==> config.mk <==
export PLATFORM = asap7
export DESIGN_NAME = pop_sequencer
export DESIGN_NICKNAME = d
export VERILOG_FILES = /design/src/rtl/pop_pkg.sv /design/src/rtl/pop_adjust_reg.sv /design/src/rtl/pop_sequencer.sv
export SDC_FILE = /design/constraint.sdc
export NUM_CORES = 1
export LEC_CHECK = 0
export BUFFER_PORTS_ARGS = -buffer_cell BUFx2_ASAP7_75t_R
export CAP_MARGIN = 20
export CELL_PAD_IN_SITES_DETAIL_PLACEMENT = 1
export CELL_PAD_IN_SITES_GLOBAL_PLACEMENT = 1
export CORE_UTILIZATION = 45
export CORNER = WC
export CTS_BUF_LIST = BUFx16f_ASAP7_75t_R
export DETAILED_ROUTE_END_ITERATION = 12
export HOLD_SLACK_MARGIN = 8.0
export PLACE_DENSITY = 0.79
export REMOVE_ABC_BUFFERS = 1
export SYNTH_ARGS = -nofsm -noshare
export SYNTH_HDL_FRONTEND = slang
export SYNTH_SLANG_ARGS = --single-unit
==> constraint.sdc <==
# times in ps, capacitances in fF
create_clock -name clk_2M5 -period 710 [get_ports clk_2M5]
set_input_delay 142 -clock clk_2M5 [delete_from_list [all_inputs] [get_ports clk_2M5]]
set_output_delay 142 -clock clk_2M5 [all_outputs]
set_load 2 [all_outputs]
==> src/rtl/pop_pkg.sv <==
// Shared types and default constants for the POP Ramsey-cycle sequencer.
package pop_pkg;

  typedef enum logic [2:0] {
    S_IDLE  = 3'd0,
    S_PUMP  = 3'd1,
    S_GAP1  = 3'd2,
    S_MW    = 3'd3,
    S_PREC  = 3'd4,
    S_GAP2  = 3'd5,
    S_PROBE = 3'd6,
    S_POST  = 3'd7
  } state_t;

  localparam int N_MW_MAX = 15;

  localparam int DEF_WIDTH        = 16;
  localparam int DEF_N_MW         = 2;
  localparam int DEF_PUMP_LEN     = 1000;
  localparam int DEF_GAP_LEN      = 125;
  localparam int DEF_PIO2         = 1000;
  localparam int DEF_PIO2_STEP    = 25;
  localparam int DEF_PIO2_MIN     = 25;
  localparam int DEF_PIO2_MAX     = 5000;
  localparam int DEF_FP           = 7500;
  localparam int DEF_FP_STEP      = 200;
  localparam int DEF_FP_MIN       = 200;
  localparam int DEF_FP_MAX       = 30000;
  localparam int DEF_PROBE_LEN    = 375;
  localparam int DEF_SAMPLE_DELAY = 0;
  localparam int DEF_SAMPLE_LEN   = 125;
  localparam int DEF_POST_LEN     = 500;
  localparam int DEF_CNT_WIDTH    = 16;

endpackage

==> src/rtl/pop_adjust_reg.sv <==
// Button-driven length register: rising-edge detect on plus/minus and a
// saturating step up/down clamped to [MIN, MAX].
module pop_adjust_reg #(
  parameter int WIDTH = 16,
  parameter int DEF   = 1000,
  parameter int STEP  = 25,
  parameter int MIN   = 25,
  parameter int MAX   = 5000
) (
  input  logic             i_clk,
  input  logic             i_rst_n,
  input  logic             i_plus,
  input  logic             i_minus,
  output logic [WIDTH-1:0] o_val
);

  localparam logic [WIDTH:0]   STEP_W = (WIDTH+1)'(STEP);
  localparam logic [WIDTH:0]   MIN_W  = (WIDTH+1)'(MIN);
  localparam logic [WIDTH:0]   MAX_W  = (WIDTH+1)'(MAX);
  localparam logic [WIDTH-1:0] DEF_V  = WIDTH'(DEF);

  logic             r_plus_q;
  logic             r_minus_q;
  logic [WIDTH-1:0] r_val;
  logic [WIDTH-1:0] w_val_nxt;
  logic [WIDTH:0]   w_up;
  logic             w_rise_p;
  logic             w_rise_m;

  assign w_rise_p = i_plus & ~r_plus_q;
  assign w_rise_m = i_minus & ~r_minus_q;

  // One extra bit of headroom so neither direction can wrap before the clamp.
  always_comb begin
    w_up      = {1'b0, r_val} + STEP_W;
    w_val_nxt = r_val;
    if (w_rise_p && !w_rise_m) begin
      if (w_up > MAX_W) w_val_nxt = MAX_W[WIDTH-1:0];
      else              w_val_nxt = w_up[WIDTH-1:0];
    end else if (w_rise_m && !w_rise_p) begin
      if ({1'b0, r_val} < (MIN_W + STEP_W)) w_val_nxt = MIN_W[WIDTH-1:0];
      else                                  w_val_nxt = r_val - STEP_W[WIDTH-1:0];
    end else begin
      w_val_nxt = r_val;
    end
  end

  always_ff @(posedge i_clk or negedge i_rst_n) begin
    if (!i_rst_n) begin
      r_plus_q  <= 1'b0;
      r_minus_q <= 1'b0;
      r_val     <= DEF_V;
    end else begin
      r_plus_q  <= i_plus;
      r_minus_q <= i_minus;
      r_val     <= w_val_nxt;
    end
  end

  assign o_val = r_val;

endmodule

==> src/rtl/pop_sequencer.sv <==
// Ramsey-cycle gate generator: Moore FSM plus segment counter producing pump,
// MW, probe and sample gates, with per-cycle latched pi/2 and precession lengths.
module pop_sequencer
  import pop_pkg::*;
#(
  parameter int WIDTH        = DEF_WIDTH,
  parameter int N_MW         = DEF_N_MW,
  parameter int PUMP_LEN     = DEF_PUMP_LEN,
  parameter int GAP_LEN      = DEF_GAP_LEN,
  parameter int PIO2_DEF     = DEF_PIO2,
  parameter int PIO2_STEP    = DEF_PIO2_STEP,
  parameter int PIO2_MIN     = DEF_PIO2_MIN,
  parameter int PIO2_MAX     = DEF_PIO2_MAX,
  parameter int FP_DEF       = DEF_FP,
  parameter int FP_STEP      = DEF_FP_STEP,
  parameter int FP_MIN       = DEF_FP_MIN,
  parameter int FP_MAX       = DEF_FP_MAX,
  parameter int PROBE_LEN    = DEF_PROBE_LEN,
  parameter int SAMPLE_DELAY = DEF_SAMPLE_DELAY,
  parameter int SAMPLE_LEN   = DEF_SAMPLE_LEN,
  parameter int POST_LEN     = DEF_POST_LEN,
  parameter int CNT_WIDTH    = DEF_CNT_WIDTH
) (
  input  logic                 clk_2M5,
  input  logic                 load_defaults_n,
  input  logic                 run,
  input  logic                 single_shot,
  input  logic                 pio2_plus,
  input  logic                 pio2_minus,
  input  logic                 fp_plus,
  input  logic                 fp_minus,
  output logic                 pump,
  output logic                 MW,
  output logic                 probe,
  output logic                 sample,
  output logic                 busy,
  output logic                 cycle_done,
  output logic [CNT_WIDTH-1:0] cycle_count,
  output logic [WIDTH-1:0]     pio2_len,
  output logic [WIDTH-1:0]     fp_len
);

  localparam int               K_W      = $clog2(N_MW_MAX + 1);
  localparam logic [K_W-1:0]   K_ZERO   = {K_W{1'b0}};
  localparam logic [K_W-1:0]   K_LAST   = K_W'(N_MW - 1);
  localparam logic [WIDTH-1:0] W_ZERO   = {WIDTH{1'b0}};
  localparam logic [WIDTH-1:0] W_ONE    = WIDTH'(1);
  localparam logic [WIDTH-1:0] PUMP_L1  = WIDTH'(PUMP_LEN - 1);
  localparam logic [WIDTH-1:0] GAP_L1   = WIDTH'(GAP_LEN - 1);
  localparam logic [WIDTH-1:0] PROBE_L1 = WIDTH'(PROBE_LEN - 1);
  localparam logic [WIDTH-1:0] POST_L1  = WIDTH'(POST_LEN - 1);

  state_t               r_state, w_state_nxt;
  logic [WIDTH-1:0]     r_seg, w_seg_nxt;
  logic [K_W-1:0]       r_k, w_k_nxt;
  logic [WIDTH-1:0]     r_pio2_sh, r_fp_sh;
  logic                 r_ss, r_hold;
  logic [CNT_WIDTH-1:0] r_count;
  logic                 r_pump, r_mw, r_probe, r_sample, r_busy, r_done;
  logic                 w_pump, w_mw, w_probe, w_sample, w_busy, w_done;
  logic                 w_last, w_enter_pump, w_post_exit;
  logic [WIDTH-1:0]     w_probe_off;

  pop_adjust_reg #(.WIDTH(WIDTH), .DEF(PIO2_DEF), .STEP(PIO2_STEP), .MIN(PIO2_MIN), .MAX(PIO2_MAX))
    u_pio2 (.i_clk(clk_2M5), .i_rst_n(load_defaults_n), .i_plus(pio2_plus), .i_minus(pio2_minus), .o_val(pio2_len));

  pop_adjust_reg #(.WIDTH(WIDTH), .DEF(FP_DEF), .STEP(FP_STEP), .MIN(FP_MIN), .MAX(FP_MAX))
    u_fp (.i_clk(clk_2M5), .i_rst_n(load_defaults_n), .i_plus(fp_plus), .i_minus(fp_minus), .o_val(fp_len));

  assign w_last       = (r_seg == W_ZERO);
  assign w_enter_pump = (w_state_nxt == S_PUMP) && (r_state != S_PUMP);
  assign w_post_exit  = (r_state == S_POST) && w_last;

  always_ff @(posedge clk_2M5 or negedge load_defaults_n) begin
    if (!load_defaults_n) begin
      r_state <= S_IDLE;
      r_seg   <= W_ZERO;
      r_k     <= K_ZERO;
    end else begin
      r_state <= w_state_nxt;
      r_seg   <= w_seg_nxt;
      r_k     <= w_k_nxt;
    end
  end

  // Each segment loads its length minus one on entry and leaves when it hits zero.
  always_comb begin
    w_state_nxt = r_state;
    w_seg_nxt   = r_seg - W_ONE;
    w_k_nxt     = r_k;
    case (r_state)
      S_IDLE: begin
        w_seg_nxt = W_ZERO;
        if (run && !r_hold) begin
          w_state_nxt = S_PUMP;
          w_seg_nxt   = PUMP_L1;
        end else begin
          w_state_nxt = S_IDLE;
        end
      end
      S_PUMP: begin
        if (w_last) begin w_state_nxt = S_GAP1; w_seg_nxt = GAP_L1; end
        else        begin w_state_nxt = S_PUMP; end
      end
      S_GAP1: begin
        if (w_last) begin w_state_nxt = S_MW; w_seg_nxt = r_pio2_sh - W_ONE; w_k_nxt = K_ZERO; end
        else        begin w_state_nxt = S_GAP1; end
      end
      S_MW: begin
        if (w_last && (r_k != K_LAST)) begin
          w_state_nxt = S_PREC;
          w_seg_nxt   = r_fp_sh - W_ONE;
          w_k_nxt     = r_k + K_W'(1);
        end else if (w_last) begin
          w_state_nxt = S_GAP2;
          w_seg_nxt   = GAP_L1;
        end else begin
          w_state_nxt = S_MW;
        end
      end
      S_PREC: begin
        if (w_last) begin w_state_nxt = S_MW; w_seg_nxt = r_pio2_sh - W_ONE; end
        else        begin w_state_nxt = S_PREC; end
      end
      S_GAP2: begin
        if (w_last) begin w_state_nxt = S_PROBE; w_seg_nxt = PROBE_L1; end
        else        begin w_state_nxt = S_GAP2; end
      end
      S_PROBE: begin
        if (w_last) begin w_state_nxt = S_POST; w_seg_nxt = POST_L1; end
        else        begin w_state_nxt = S_PROBE; end
      end
      S_POST: begin
        if (w_last && run && !r_ss) begin
          w_state_nxt = S_PUMP;
          w_seg_nxt   = PUMP_L1;
        end else if (w_last) begin
          w_state_nxt = S_IDLE;
          w_seg_nxt   = W_ZERO;
        end else begin
          w_state_nxt = S_POST;
        end
      end
      default: begin
        w_state_nxt = S_IDLE;
        w_seg_nxt   = W_ZERO;
        w_k_nxt     = K_ZERO;
      end
    endcase
  end

  // Gates are decoded from the next state so the registered copies line up with r_state.
  always_comb begin
    w_probe_off = PROBE_L1 - w_seg_nxt;
    w_pump      = (w_state_nxt == S_PUMP);
    w_mw        = (w_state_nxt == S_MW);
    w_probe     = (w_state_nxt == S_PROBE);
    w_sample    = w_probe && (int'(w_probe_off) >= SAMPLE_DELAY)
                          && (int'(w_probe_off) < (SAMPLE_DELAY + SAMPLE_LEN));
    w_busy      = (w_state_nxt != S_IDLE);
    w_done      = (w_state_nxt == S_POST) && (w_seg_nxt == W_ZERO);
  end

  always_ff @(posedge clk_2M5 or negedge load_defaults_n) begin
    if (!load_defaults_n) begin
      r_pump   <= 1'b0;
      r_mw     <= 1'b0;
      r_probe  <= 1'b0;
      r_sample <= 1'b0;
      r_busy   <= 1'b0;
      r_done   <= 1'b0;
    end else begin
      r_pump   <= w_pump;
      r_mw     <= w_mw;
      r_probe  <= w_probe;
      r_sample <= w_sample;
      r_busy   <= w_busy;
      r_done   <= w_done;
    end
  end

  // A finished single shot blocks restart until run is released.
  always_ff @(posedge clk_2M5 or negedge load_defaults_n) begin
    if (!load_defaults_n) begin
      r_pio2_sh <= WIDTH'(PIO2_DEF);
      r_fp_sh   <= WIDTH'(FP_DEF);
      r_ss      <= 1'b0;
      r_hold    <= 1'b0;
      r_count   <= {CNT_WIDTH{1'b0}};
    end else begin
      if (w_enter_pump) begin
        r_pio2_sh <= pio2_len;
        r_fp_sh   <= fp_len;
        r_ss      <= single_shot;
      end else begin
        r_pio2_sh <= r_pio2_sh;
        r_fp_sh   <= r_fp_sh;
        r_ss      <= r_ss;
      end
      if (w_post_exit) r_count <= r_count + CNT_WIDTH'(1);
      else             r_count <= r_count;
      if (w_post_exit && r_ss) r_hold <= 1'b1;
      else if (!run)           r_hold <= 1'b0;
      else                     r_hold <= r_hold;
    end
  end

  assign pump        = r_pump;
  assign MW          = r_mw;
  assign probe       = r_probe;
  assign sample      = r_sample;
  assign busy        = r_busy;
  assign cycle_done  = r_done;
  assign cycle_count = r_count;

endmodule

# --- Word level (Yosys, flattened, before mapping) ---
# Cells that the tools add are included.
classes:
  n_eq_ne: 16
  n_mux: 33
  add_sub_neg: 10
  bitwise: 8
  n_lt_le_gt_ge: 5
  reduce_logical: 28
op_table:
  columns: ["cell", "count"]
  rows:
  - ["$mux W16", 15]
  - ["$pmux W16 S7", 1]
  - ["$sub A16 B1 Y16 const B", 3]
  - ["$logic_not A16 Y1", 2]
  - ["$pmux W3 S8", 1]
  - ["$eq A3 B3 Y1 const B", 6]
  - ["$add A16 B5 Y17 const B", 1]
  - ["$add A16 B8 Y17 const B", 1]
  - ["$gt A17 B13 Y1 const B", 1]
  - ["$gt A17 B15 Y1 const B", 1]
  - ["$add A16 B1 Y16 const B", 1]
  - ["$lt A16 B6 Y1 const B", 1]
  - ["$lt A16 B7 Y1 const B", 1]
  - ["$lt A16 B9 Y1 const B", 1]
  - ["$sub A16 B5 Y16 const B", 1]
  - ["$sub A16 B8 Y16 const B", 1]
  - ["$sub A9 B16 Y16 const A", 1]
  - ["$mux W3", 5]
  - ["$logic_and A1 B1 Y1", 13]
  - ["$mux W10", 1]
  - ["$eq A3 B2 Y1 const B", 3]
  - ["$mux W4", 2]
  - ["$pmux W4 S2", 1]
  - ["$eq A3 B1 Y1 const B", 2]
  - ["15 further kinds", 34]
word_totals:
  input_bits: 8
  register_bits: 115

# --- Longest topological paths before layout ---
# Gate-level depths: netlist of the first run.
logic_depth:
  depth_word: 8
  ltp_mapped: 12
  depth_no_buf: 9

# --- Hierarchy ---
# Synthesis of the first run repeated with hierarchy kept, for this count alone.
unflattened:
  hier_cells: 877
  area_unflattened_um2: 117.282
modules_own_cells:
  columns: ["module", "seq_area_each_um2", "area_per_inst_um2", "instances", "cells_each"]
  rows:
  - ["pop_sequencer", 29.947, 74.081, 1, 527]
  - ["pop_adjust_reg (u_pio2)", 6.823, 22.876, 1, 189]
  - ["pop_adjust_reg (u_fp)", 6.065, 20.325, 1, 161]

# --- Worst setup path after synthesis of the first run ---
# OpenSTA, ideal clock, no wires.
synth_timing:
  kind: "register to register"
  from: "reg r_seg[0]"
  to: "reg r_count[15] (netlist: cycle_count[15])"
  setup_slack_ps: 18.4
  period_less_slack_ps: 691.6
  t_required_ps: 672.0
  stages_incl_launch_ff: 10
  t_arrival_ps: 653.6
  setup_ps: 38.0
  cell_sequence: "DFFASRHQNx1 AND5x2 BUFx12f NAND2x2 OR5x2 OR5x1 OR4x2 OR4x2 OR4x1 XNOR2x1"
synth_between:
  elab_chain_len: 2
synth_rtl:
  columns: ["item", "line_no", "text"]
  rows:
  - ["start: declaration", "pop_sequencer.sv:54", "logic [WIDTH-1:0] r_seg, w_seg_nxt;"]
  - ["start signal: assignment", "pop_sequencer.sv:81", "r_seg <= w_seg_nxt;"]
  - ["$logic_not A16 Y1", "pop_sequencer.sv:70", "assign w_last = (r_seg == W_ZERO);"]
  - ["$logic_and A1 B1 Y1", "pop_sequencer.sv:72", "assign w_post_exit = (r_state == S_POST) && w_last;"]
  - ["end signal: assignment", "pop_sequencer.sv:189", "r_count <= {CNT_WIDTH{1'b0}};"]
  - ["end signal: assignment", "pop_sequencer.sv:200", "if (w_post_exit) r_count <= r_count + CNT_WIDTH'(1);"]
  - ["end signal: assignment", "pop_sequencer.sv:201", "else r_count <= r_count;"]
  - ["end: declaration", "pop_sequencer.sv:58", "logic [CNT_WIDTH-1:0] r_count;"]
# No other way between the ends.
# A chain may end at the register's enable or synchronous reset.

# --- Final worst setup path of the first run ---
layout_timing:
  from: "reg r_seg[1]"
  to: "reg r_fp_sh[7]"
layout_between:
  elab_chain_len: 7
  elab_cells_between_ends: 16
  classes_between: "eq/ne (1); mux (10); reduce/logical (5)"
layout_rtl:
  columns: ["item", "line_no", "text"]
  rows:
  - ["$logic_not A16 Y1 *", "pop_sequencer.sv:70", null]
  - ["$logic_and A1 B1 Y1 (2 in series)", "pop_sequencer.sv:134", "if (w_last && run && !r_ss) begin"]
  - ["$mux W3", "pop_sequencer.sv:134", null]
  - ["$pmux W3 S8 *", "pop_sequencer.sv:91", "case (r_state)"]
  - ["$eq A3 B1 Y1 *", "pop_sequencer.sv:71", "assign w_enter_pump = (w_state_nxt == S_PUMP) && (r_state != S_PUMP);"]
  - ["$logic_and A1 B1 Y1 *", "pop_sequencer.sv:71", null]
  - ["end signal: assignment", "pop_sequencer.sv:186", "r_fp_sh <= WIDTH'(FP_DEF);"]
  - ["end signal: assignment", "pop_sequencer.sv:193", "r_fp_sh <= fp_len;"]
  - ["end signal: assignment", "pop_sequencer.sv:197", "r_fp_sh <= r_fp_sh;"]
  - ["end: declaration", "pop_sequencer.sv:56", "logic [WIDTH-1:0] r_pio2_sh, r_fp_sh;"]
# Every way passes the cells marked *; elsewhere a longest branch is shown, timed or not.

==> impl_metrics.yaml, run 1 <==
outcome:
  status: "finished, final reports clean"
die:
  ios: 62
  dieArea_um2: 317
  die_y_um: 17.8
  initial_utilization: 0.456
  num_rows: 58
  die_w_um: 17.8
  coreArea_um2: 247
grt:
  overflow: 0
  grt_use_m3: 0.199
  first_global_vias: 7734
  grt_use_m2: 0.233
  gr-usage-m4: 0.0183
  grt_max_degree: 59
  grt_use_total: 0.0965
  grt_pass1_wl_um: 4020
  busiest_layer: "M2"
power_and_ir_drop:
  p_int_uw: 289
  power_frac_comb: 0.363
  p_seq_frac: 0.355
  powerDensity_nw_per_um2: 3670
  ir_drop_v: 0.00157
  power.switching_uw: 178
  p_leak_uw: 1.48
  power_switching_share: 0.379
  clkPwrFrac: 0.282
place:
  dp_hpwl_um: 1910
  routabilityCongestion: 0.595
  portBuffers: 59
  place_area_um2: 124
  place_ws_ps: 31.5
sta:
  finalCritPeriodShare: 0.965
  setup_viol: 0
  rsz0062_at_grt: "no"
  relSlewSlack: 0.193
  layout_setup_ws_ps: 24.7
  slew_viol_final: 0
  tightest_slew_ps: 258
  fmax_mhz: 1460
  skew_ps: 6.60
  hold_violations: 0
  finalCriticalPeriod_ps: 685
  tns_ps: 0
synthesis:
  ys_top_cells_by_area: "DFFASRHQNx1, XNOR2x2, NAND2x1, OA21x2, AND3x1"
  ys_async_sr_fraction: 1.00
  yosysMostFrequentCell: "DFFASRHQNx1"
  netlist_instances: 833
  ys.flop_type: "DFFASRHQNx1"
  yosysWarnings: 1
  netlist_top_cells_count: "DFFASRHQNx1, INVx1, NAND2x1"
  syn_area_per_cell_um2: 0.135
  synth_top_area_frac: 0.374
  yosysUniqueCellTypes: 45
  ys_seq_elements: 111
  synth_area_um2: 113
  ys_seq_area_frac: 0.374
  netlist.top_cell.by_area: "DFFASRHQNx1"
critical_path:
  cp_max_fo: 44
  worstSetupPathType: "flop to flop"
  r2r_start: "r_seg[1]"
  arrival_ps: 722
  start_kind: "flop"
  startpoint: "r_seg[1]"
  crit_required_ps: 747
  endpoint_kind: "flop"
final_layout:
  design_area_um2: 128
  drive_above_1_share: 0.314
  nets: 1004
  final_util: 0.517
  diodes: 0
  area_growth_pct: 13.3
clocking:
  cts_resized: 0
  cts_buffers: 9
  cts_setup_buffers: 0
  root_buffer: "BUFx16f"
  cts_hold_buffers: 0
  cts-htree-levels: 3
  path_clk_slew_ps: 21
  cts_num_sinks: 111
  cts_tree: "built"
  clk_latency_ps: 72
  clockBufferDepth: 2
drt:
  first_iter_violations: 187
  num_vias: 8332
  drt_first_pass_iters: 4
  drt.antenna.violating_nets: 0
  routed_via_density: 7.46
  finalWirelength_um: 2510
  drc: 0
  wl_per_cell_um: 2.25
worst_hold_path:
  worstHoldStart: "fp_plus"
  worst_hold_path_type: "input port to flop"
run:
  cap_violations: 0
==> cell usage in the layout (no fill, tap or decap), types with 6 or more instances in the layout <==
cell type    instances
OA211x2             16
OAI21x1             17
AO21x1              55
XNOR2x2             42
AND2x2              36
AOI21x1             25
OR2x2               22
AOI22x1              8
NAND2x1             76
AND3x1              58
BUFx2               83
INVx1               92
NOR2x1              19
AND4x1              27
AO221x1              6
OA21x2              58
DFFASRHQNx1        111
OR4x1                6
OR3x1               23
AO22x1              10
TIEHIx1            111
XOR2x2              12
BUFx16f              9
AO32x1              17
AND5x1               8
==> final cells by class <==
class	count	area, µm²
Inverter	92	4.02
Clock buffer	9	2.89
Clock inverter	7	0.875
Tie cell	113	4.94
Timing Repair Buffer	87	6.52
Fill cell	1719	119
Multi-Input combinational cell	582	62.8
Tap cell	116	3.38
Sequential cell	111	42.1
==> state kept, by name, indices dropped and copies added, names as in the netlist <==
name and cells:
MW 1, busy 1, cycle_count 16, cycle_done 1, probe 1, pump 1, r_fp_sh 14, r_hold 1
r_k 4, r_pio2_sh 16, r_seg 16, r_ss 1, r_state 3, sample 1, u_fp.o_val 14, u_fp.r_minus_q 1
u_fp.r_plus_q 1, u_pio2.o_val 16, u_pio2.r_minus_q 1, u_pio2.r_plus_q 1
==> final timing paths <==
| path | slack [ps] | end | cells past startpoint |
|---|---|---|---|
| min in group asynchronous | 99 | r_fp_sh[5] | 1 |
| worst min-delay path | 74 | u_fp.r_plus_q | 1 |
| worst max-delay path | 25 | r_fp_sh[7] | 10 |
| worst max register to register | 25 | r_fp_sh[7] | 10 |
| worst min register to register | 85 | r_k[3] | 1 |
| max in group asynchronous | 416 | r_pio2_sh[13] | 2 |
==> worst max-delay path: stages, from the launching register on <==
cell         delay [ps]
DFFASRHQNx1         110
AND5x2               68
BUFx2                53
AND2x2               61
NAND2x1              53
OA211x2              65
AND3x1               55
OAI21x1              34
BUFx6f               55
NAND2x1              36
OA21x2               37
==> cells by family after synthesis <==
| group | synth area share |
|---|---|
| simple gates | 0.247 |
| buf+inv | 0.0673 |
| compound gates | 0.230 |
| flops | 0.374 |
| xor+xnor | 0.0816 |
| other cells | 0.000777 |
==> routing by layer <==
layer | wire (µm) | part of all wire
M7 | 0 | 0
M6 | 0 | 0
M5 | 48 | 0.019
M4 | 185 | 0.074
M3 | 1290 | 0.51
M2 | 990 | 0.39
==> power groups by stage <==
| stage | logic [µW] | clock network, µW | registers (µW) |
|---|---|---|---|
| 2_1_floorplan | 134 | 0 | 163 |
| 3_3_place_gp | 170 | 0 | 168 |
| 3_5_place_dp | 170 | 0 | 168 |
| 4_1_cts | 171 | 133 | 166 |
| 5_1_grt | 180 | 138 | 169 |
| 6_report | 170 | 132 | 166 |
==> metrics by stage <==
stage	std cells	hold WS (ps)	total power, µW
after floorplan	898	81.6	297
after global placement	1101	83.4	338
after detailed placement	1101	85.8	338
after CTS	1117	69.9	470
after global routing	1117	67.8	486
final	1117	73.8	468
Note: power is estimated with default switching activity, not from simulation.
==> run 2, diff against run 1 <==
- CORE_UTILIZATION: 45 -> 35
- PLACE_DENSITY: 0.79 -> 0.65
==> run 2 against run 1 <==
Against the previous run:
- combinational power about the same
- highest routed layer unchanged
- first-iteration DRC count up 33%
- critical path type unchanged
- final cell count up 1.4%
- die area up 25%
==> impl_metrics.yaml, run 2 (synthesis results as in run 1) <==
grt:
  grt_pass1_wl_um: 4070
  grt_max_degree: 61
  grt_use_total: 0.0811
  overflow: 0
  first_global_vias: 7689
final_layout:
  final_util: 0.402
  drive_above_1_share: 0.314
  area_growth_pct: 13.7
  nets: 1004
  diodes: 0
  multi_input_area_um2: 62.8
  register_area_um2: 42.1
  nFillCells: 1967
  final_cell_mix: "DFFASRHQNx1, TIEHIx1, INVx1, BUFx2, NAND2x1"
  design_area_um2: 128
drt:
  drt_first_pass_iters: 4
  finalWirelength_um: 2600
  wl_m2_um: 1100
  num_vias: 8276
  drc: 0
  drt.antenna.violating_nets: 0
  first_iter_violations: 248
  dr_wl_m4_um: 173
  routed_via_density: 7.30
  wl_per_cell_um: 2.29
  m3RoutedLength_um: 1260
clocking:
  cts_num_sinks: 111
  cts-htree-levels: 3
  clk_latency_ps: 72
  root_buffer: "BUFx16f"
  clockBufferDepth: 2
  cts_hold_buffers: 0
  path_clk_slew_ps: 21
  cts_buffers: 9
  cts_tree: "built"
  cts_resized: 0
  cts_setup_buffers: 0
critical_path:
  crit_required_ps: 747
  worstSetupPathType: "flop to flop"
  endpoint_kind: "flop"
  start_kind: "flop"
  arrival_ps: 710
  cp_max_fo: 8
  r2r_cells: 8
power_and_ir_drop:
  powerDensity_nw_per_um2: 3680
  power_frac_comb: 0.368
  power_switching_share: 0.383
  p_int_uw: 289
  ir_drop_v: 0.00144
  p_seq_frac: 0.352
  p_leak_uw: 1.48
  power.switching_uw: 180
  p_total_uw: 470
  clkPwrFrac: 0.280
place:
  portBuffers: 59
  place_area_um2: 124
  routabilityCongestion: 0.626
  place_ws_ps: 35.9
  dp_hpwl_um: 1940
sta:
  skew_ps: 8.55
  layout_setup_ws_ps: 36.9
  rsz0062_at_grt: "no"
  timing.hold.ws_ps: 74.4
  setup_viol: 0
  finalCritPeriodShare: 0.948
  slew_viol_final: 0
  tightest_slew_ps: 273
  fmax_mhz: 1490
  hold_violations: 0
  finalCriticalPeriod_ps: 673
  relSlewSlack: 0.148
worst_hold_path:
  hold_path_depth: 1
  worst_hold_path_type: "input port to flop"
outcome:
  status: "finished, final reports clean"
die:
  ios: 62
  num_rows: 66
  dieArea_um2: 397
  die_w_um: 19.9
  coreArea_um2: 319
  die_y_um: 19.9
  initial_utilization: 0.353
run:
  cap_violations: 0
run 2: final cells by class:
type,count,area share
Inverter,92,0.0314
Sequential cell,111,0.329
Tap cell,132,0.0301
Tie cell,113,0.0386
Multi-Input combinational cell,582,0.491
Timing Repair Buffer,87,0.0513
Clock inverter,7,0.00627
Clock buffer,9,0.0226
run 2: worst max-delay path, cell delays in order, from the launching register on:
cell	delay, ps
DFFASRHQNx1	104
AND5x2	94
NAND2x2	22
OR5x2	87
OR5x1	83
OR4x2	79
OR4x2	81
OR4x1	68
XNOR2x1	20
run 2: final timing paths:
kind	from	endpoint	slack [ps]
min	pio2_plus	u_pio2.r_plus_q	74
max in group asynchronous	load_defaults_n	u_pio2.r_plus_q	431
max reg2reg	r_seg[1]	cycle_count[15]	37
min in group asynchronous	load_defaults_n	sample	101
min reg2reg	r_k[3]	r_k[3]	86
max	r_seg[1]	cycle_count[15]	37
run 2: metrics by stage:
step / TNS, ps / cells
detailed placement: 0 / 1117
CTS: 0 / 1133
global route: 0 / 1133
floorplan: -3161 / 898
global placement: 0 / 1117
finish: 0 / 1133
run 2: metal layers:
| layer | vias up | GRT usage | part of all wire |
|---|---|---|---|
| M1 | 3107 | - | - |
| M2 | 4770 | 0.199 | 0.42 |
| M3 | 334 | 0.158 | 0.49 |
| M4 | 65 | 0.0178 | 0.067 |
| M5 | 0 | 0.0205 | 0.025 |
| M6 | 0 | 0 | 0 |
| M7 | - | 0 | 0 |
run 2: power by group through the flow:
stage	Sequential [µW]	Clock [µW]	Combinational (µW)
after global routing	168	138	183
after detailed placement	167	0	174
final	165	132	173
after CTS	165	134	174
after global placement	167	0	173
after floorplan	163	0	134
==> run 3, diff against run 2 <==
- REMOVE_ABC_BUFFERS: 1 -> not set
==> run 3 against run 2 <==
Against the previous run:
- via count shrank 1.4%
- hold slack better by 0.97 ps
- core utilization down 0.092 points
- worst setup slack worse by 0.53 ps
- clock skew down 1.4 ps
- fmax barely moved
- combinational power barely moved
- wire length up 0.38%
- cell area fell by 0.23%
- total power decreased by 0.68%
- register-to-register slack hardly changed
- non-clock buffer count is 2 lower
- critical path type unchanged
- largest cell class unchanged
- largest power group unchanged
==> impl_metrics.yaml, run 3 (synthesis results as in run 1) <==
outcome:
  status: "finished, final reports clean"
sta:
  hold_violations: 0
  relSlewSlack: 0.319
  fmax_mhz: 1480
  slew_viol_final: 0
  finalCritPeriodShare: 0.949
  setup_viol: 0
  tns_ps: 0
  finalCriticalPeriod_ps: 674
  rsz0062_at_grt: "no"
  timing.hold.ws_ps: 75.3
  tightest_slew_ps: 218
  skew_ps: 7.13
die:
  coreArea_um2: 319
  num_rows: 66
  ios: 62
  initial_utilization: 0.353
  die_y_um: 19.9
  die_w_um: 19.9
  dieArea_um2: 397
place:
  routabilityCongestion: 0.602
  portBuffers: 59
  dp_hpwl_um: 1980
  dp.cells: 1115
critical_path:
  arrival_ps: 709
  path_buf_inv: 0
  crit_chain: "AND4x1 > NAND3x1 > OR5x2 > OR5x1 > OR4x2 > OR4x2 > OR4x1 > XNOR2x1"
  r2r_cells: 8
  ff2ff_setup_slack_ps: 36
  crit_end: "cycle_count[15]"
  start_kind: "flop"
  endpoint_kind: "flop"
  r2r_start: "r_seg[9]"
  cp.depth: 8
  crit_slowest_cell: "DFFASRHQNx1"
  worstSetupPathType: "flop to flop"
  critPathTopFamily: "simple AND/OR/NAND/NOR gates"
  rr_endpoint: "cycle_count[15]"
  crit_top_cell: "OR4x2"
  startpoint: "r_seg[9]"
  slowest_delay_ps: 103
  crit_required_ps: 746
  cp_max_fo: 5
clocking:
  path_clk_slew_ps: 22
  cts_resized: 0
  cts_setup_buffers: 0
  root_buffer: "BUFx16f"
  cts-htree-levels: 3
  cts_num_sinks: 111
  cts_hold_buffers: 0
  clockBufferDepth: 2
  clk_latency_ps: 71
  cts_tree: "built"
  cts_buffers: 9
final_layout:
  final_cell_mix: "DFFASRHQNx1, TIEHIx1, INVx1, BUFx2, NAND2x1"
  final_util: 0.401
  nets: 1002
  drive_above_1_share: 0.309
  diodes: 0
  finalNonFillerCells: 1131
  area_growth_pct: 13.4
drt:
  drt_first_pass_iters: 4
  finalWirelength_um: 2610
  wl_per_cell_um: 2.31
  drt.antenna.violating_nets: 0
  first_iter_violations: 162
  drc: 0
  routed_via_density: 7.21
  num_vias: 8157
power_and_ir_drop:
  ir_drop_v: 0.00142
  p_leak_uw: 1.47
  p_total_uw: 467
  powerDensity_nw_per_um2: 3660
grt:
  grt_max_degree: 59
  grt_pass1_wl_um: 4090
  grt_use_total: 0.0813
  first_global_vias: 7589
  overflow: 0
run:
  cap_violations: 0
worst_hold_path:
  worst_hold_path_type: "input port to flop"
[run 3: per-stage QoR]
step | setup slack [ps] | area, µm²
after global routing | 23.9 | 128
after floorplan | 18.4 | 117
after CTS | 37.1 | 128
final | 36.4 | 128
after detailed placement | 38.6 | 124
after global placement | 44.3 | 124
[run 3: worst min path at each step]
stage / startpoint / endpoint / slack [ps] / cells after the start
after detailed placement: r_k[3] / r_k[3] / 87 / 1
after global routing: fp_plus / u_fp.r_plus_q / 71 / 1
final: fp_plus / u_fp.r_plus_q / 75 / 1
after global placement: r_k[3] / r_k[3] / 86 / 1
after CTS: pio2_plus / u_pio2.r_plus_q / 73 / 1
after floorplan: r_k[3] / r_k[3] / 82 / 1
[run 3: metal layers]
metal	wire [µm]	vias up	track usage
M7	0	-	0
M6	0	0	0
M5	48	0	0.0158
M2	1120	4719	0.197
M1	-	3105	-
M3	1290	284	0.163
M4	150	49	0.0194
[run 3: worst register-to-register path, stage by stage, from the launching register on]
cell and delay, ps:
DFFASRHQNx1 103, AND4x1 78, NAND3x1 25, OR5x2 100, OR5x1 86, OR4x2 79, OR4x2 82, OR4x1 69
XNOR2x1 20
[run 3: layout make-up]
type	instances	area [µm²]
clock buffer	9	2.89
clock inverter	7	0.714
tie	113	4.94
multi-input combinational	582	62.8
fill	1999	191
tap	132	3.85
inverter	92	4.02
timing repair buffer	85	6.36
sequential	111	42.1
[run 3: report_power, final]
group / total (µW) / internal [µW] / switching (µW)
clock network: 129 / 71.2 / 57.4
registers: 165 / 132 / 32.4
logic: 173 / 84.5 / 87.8
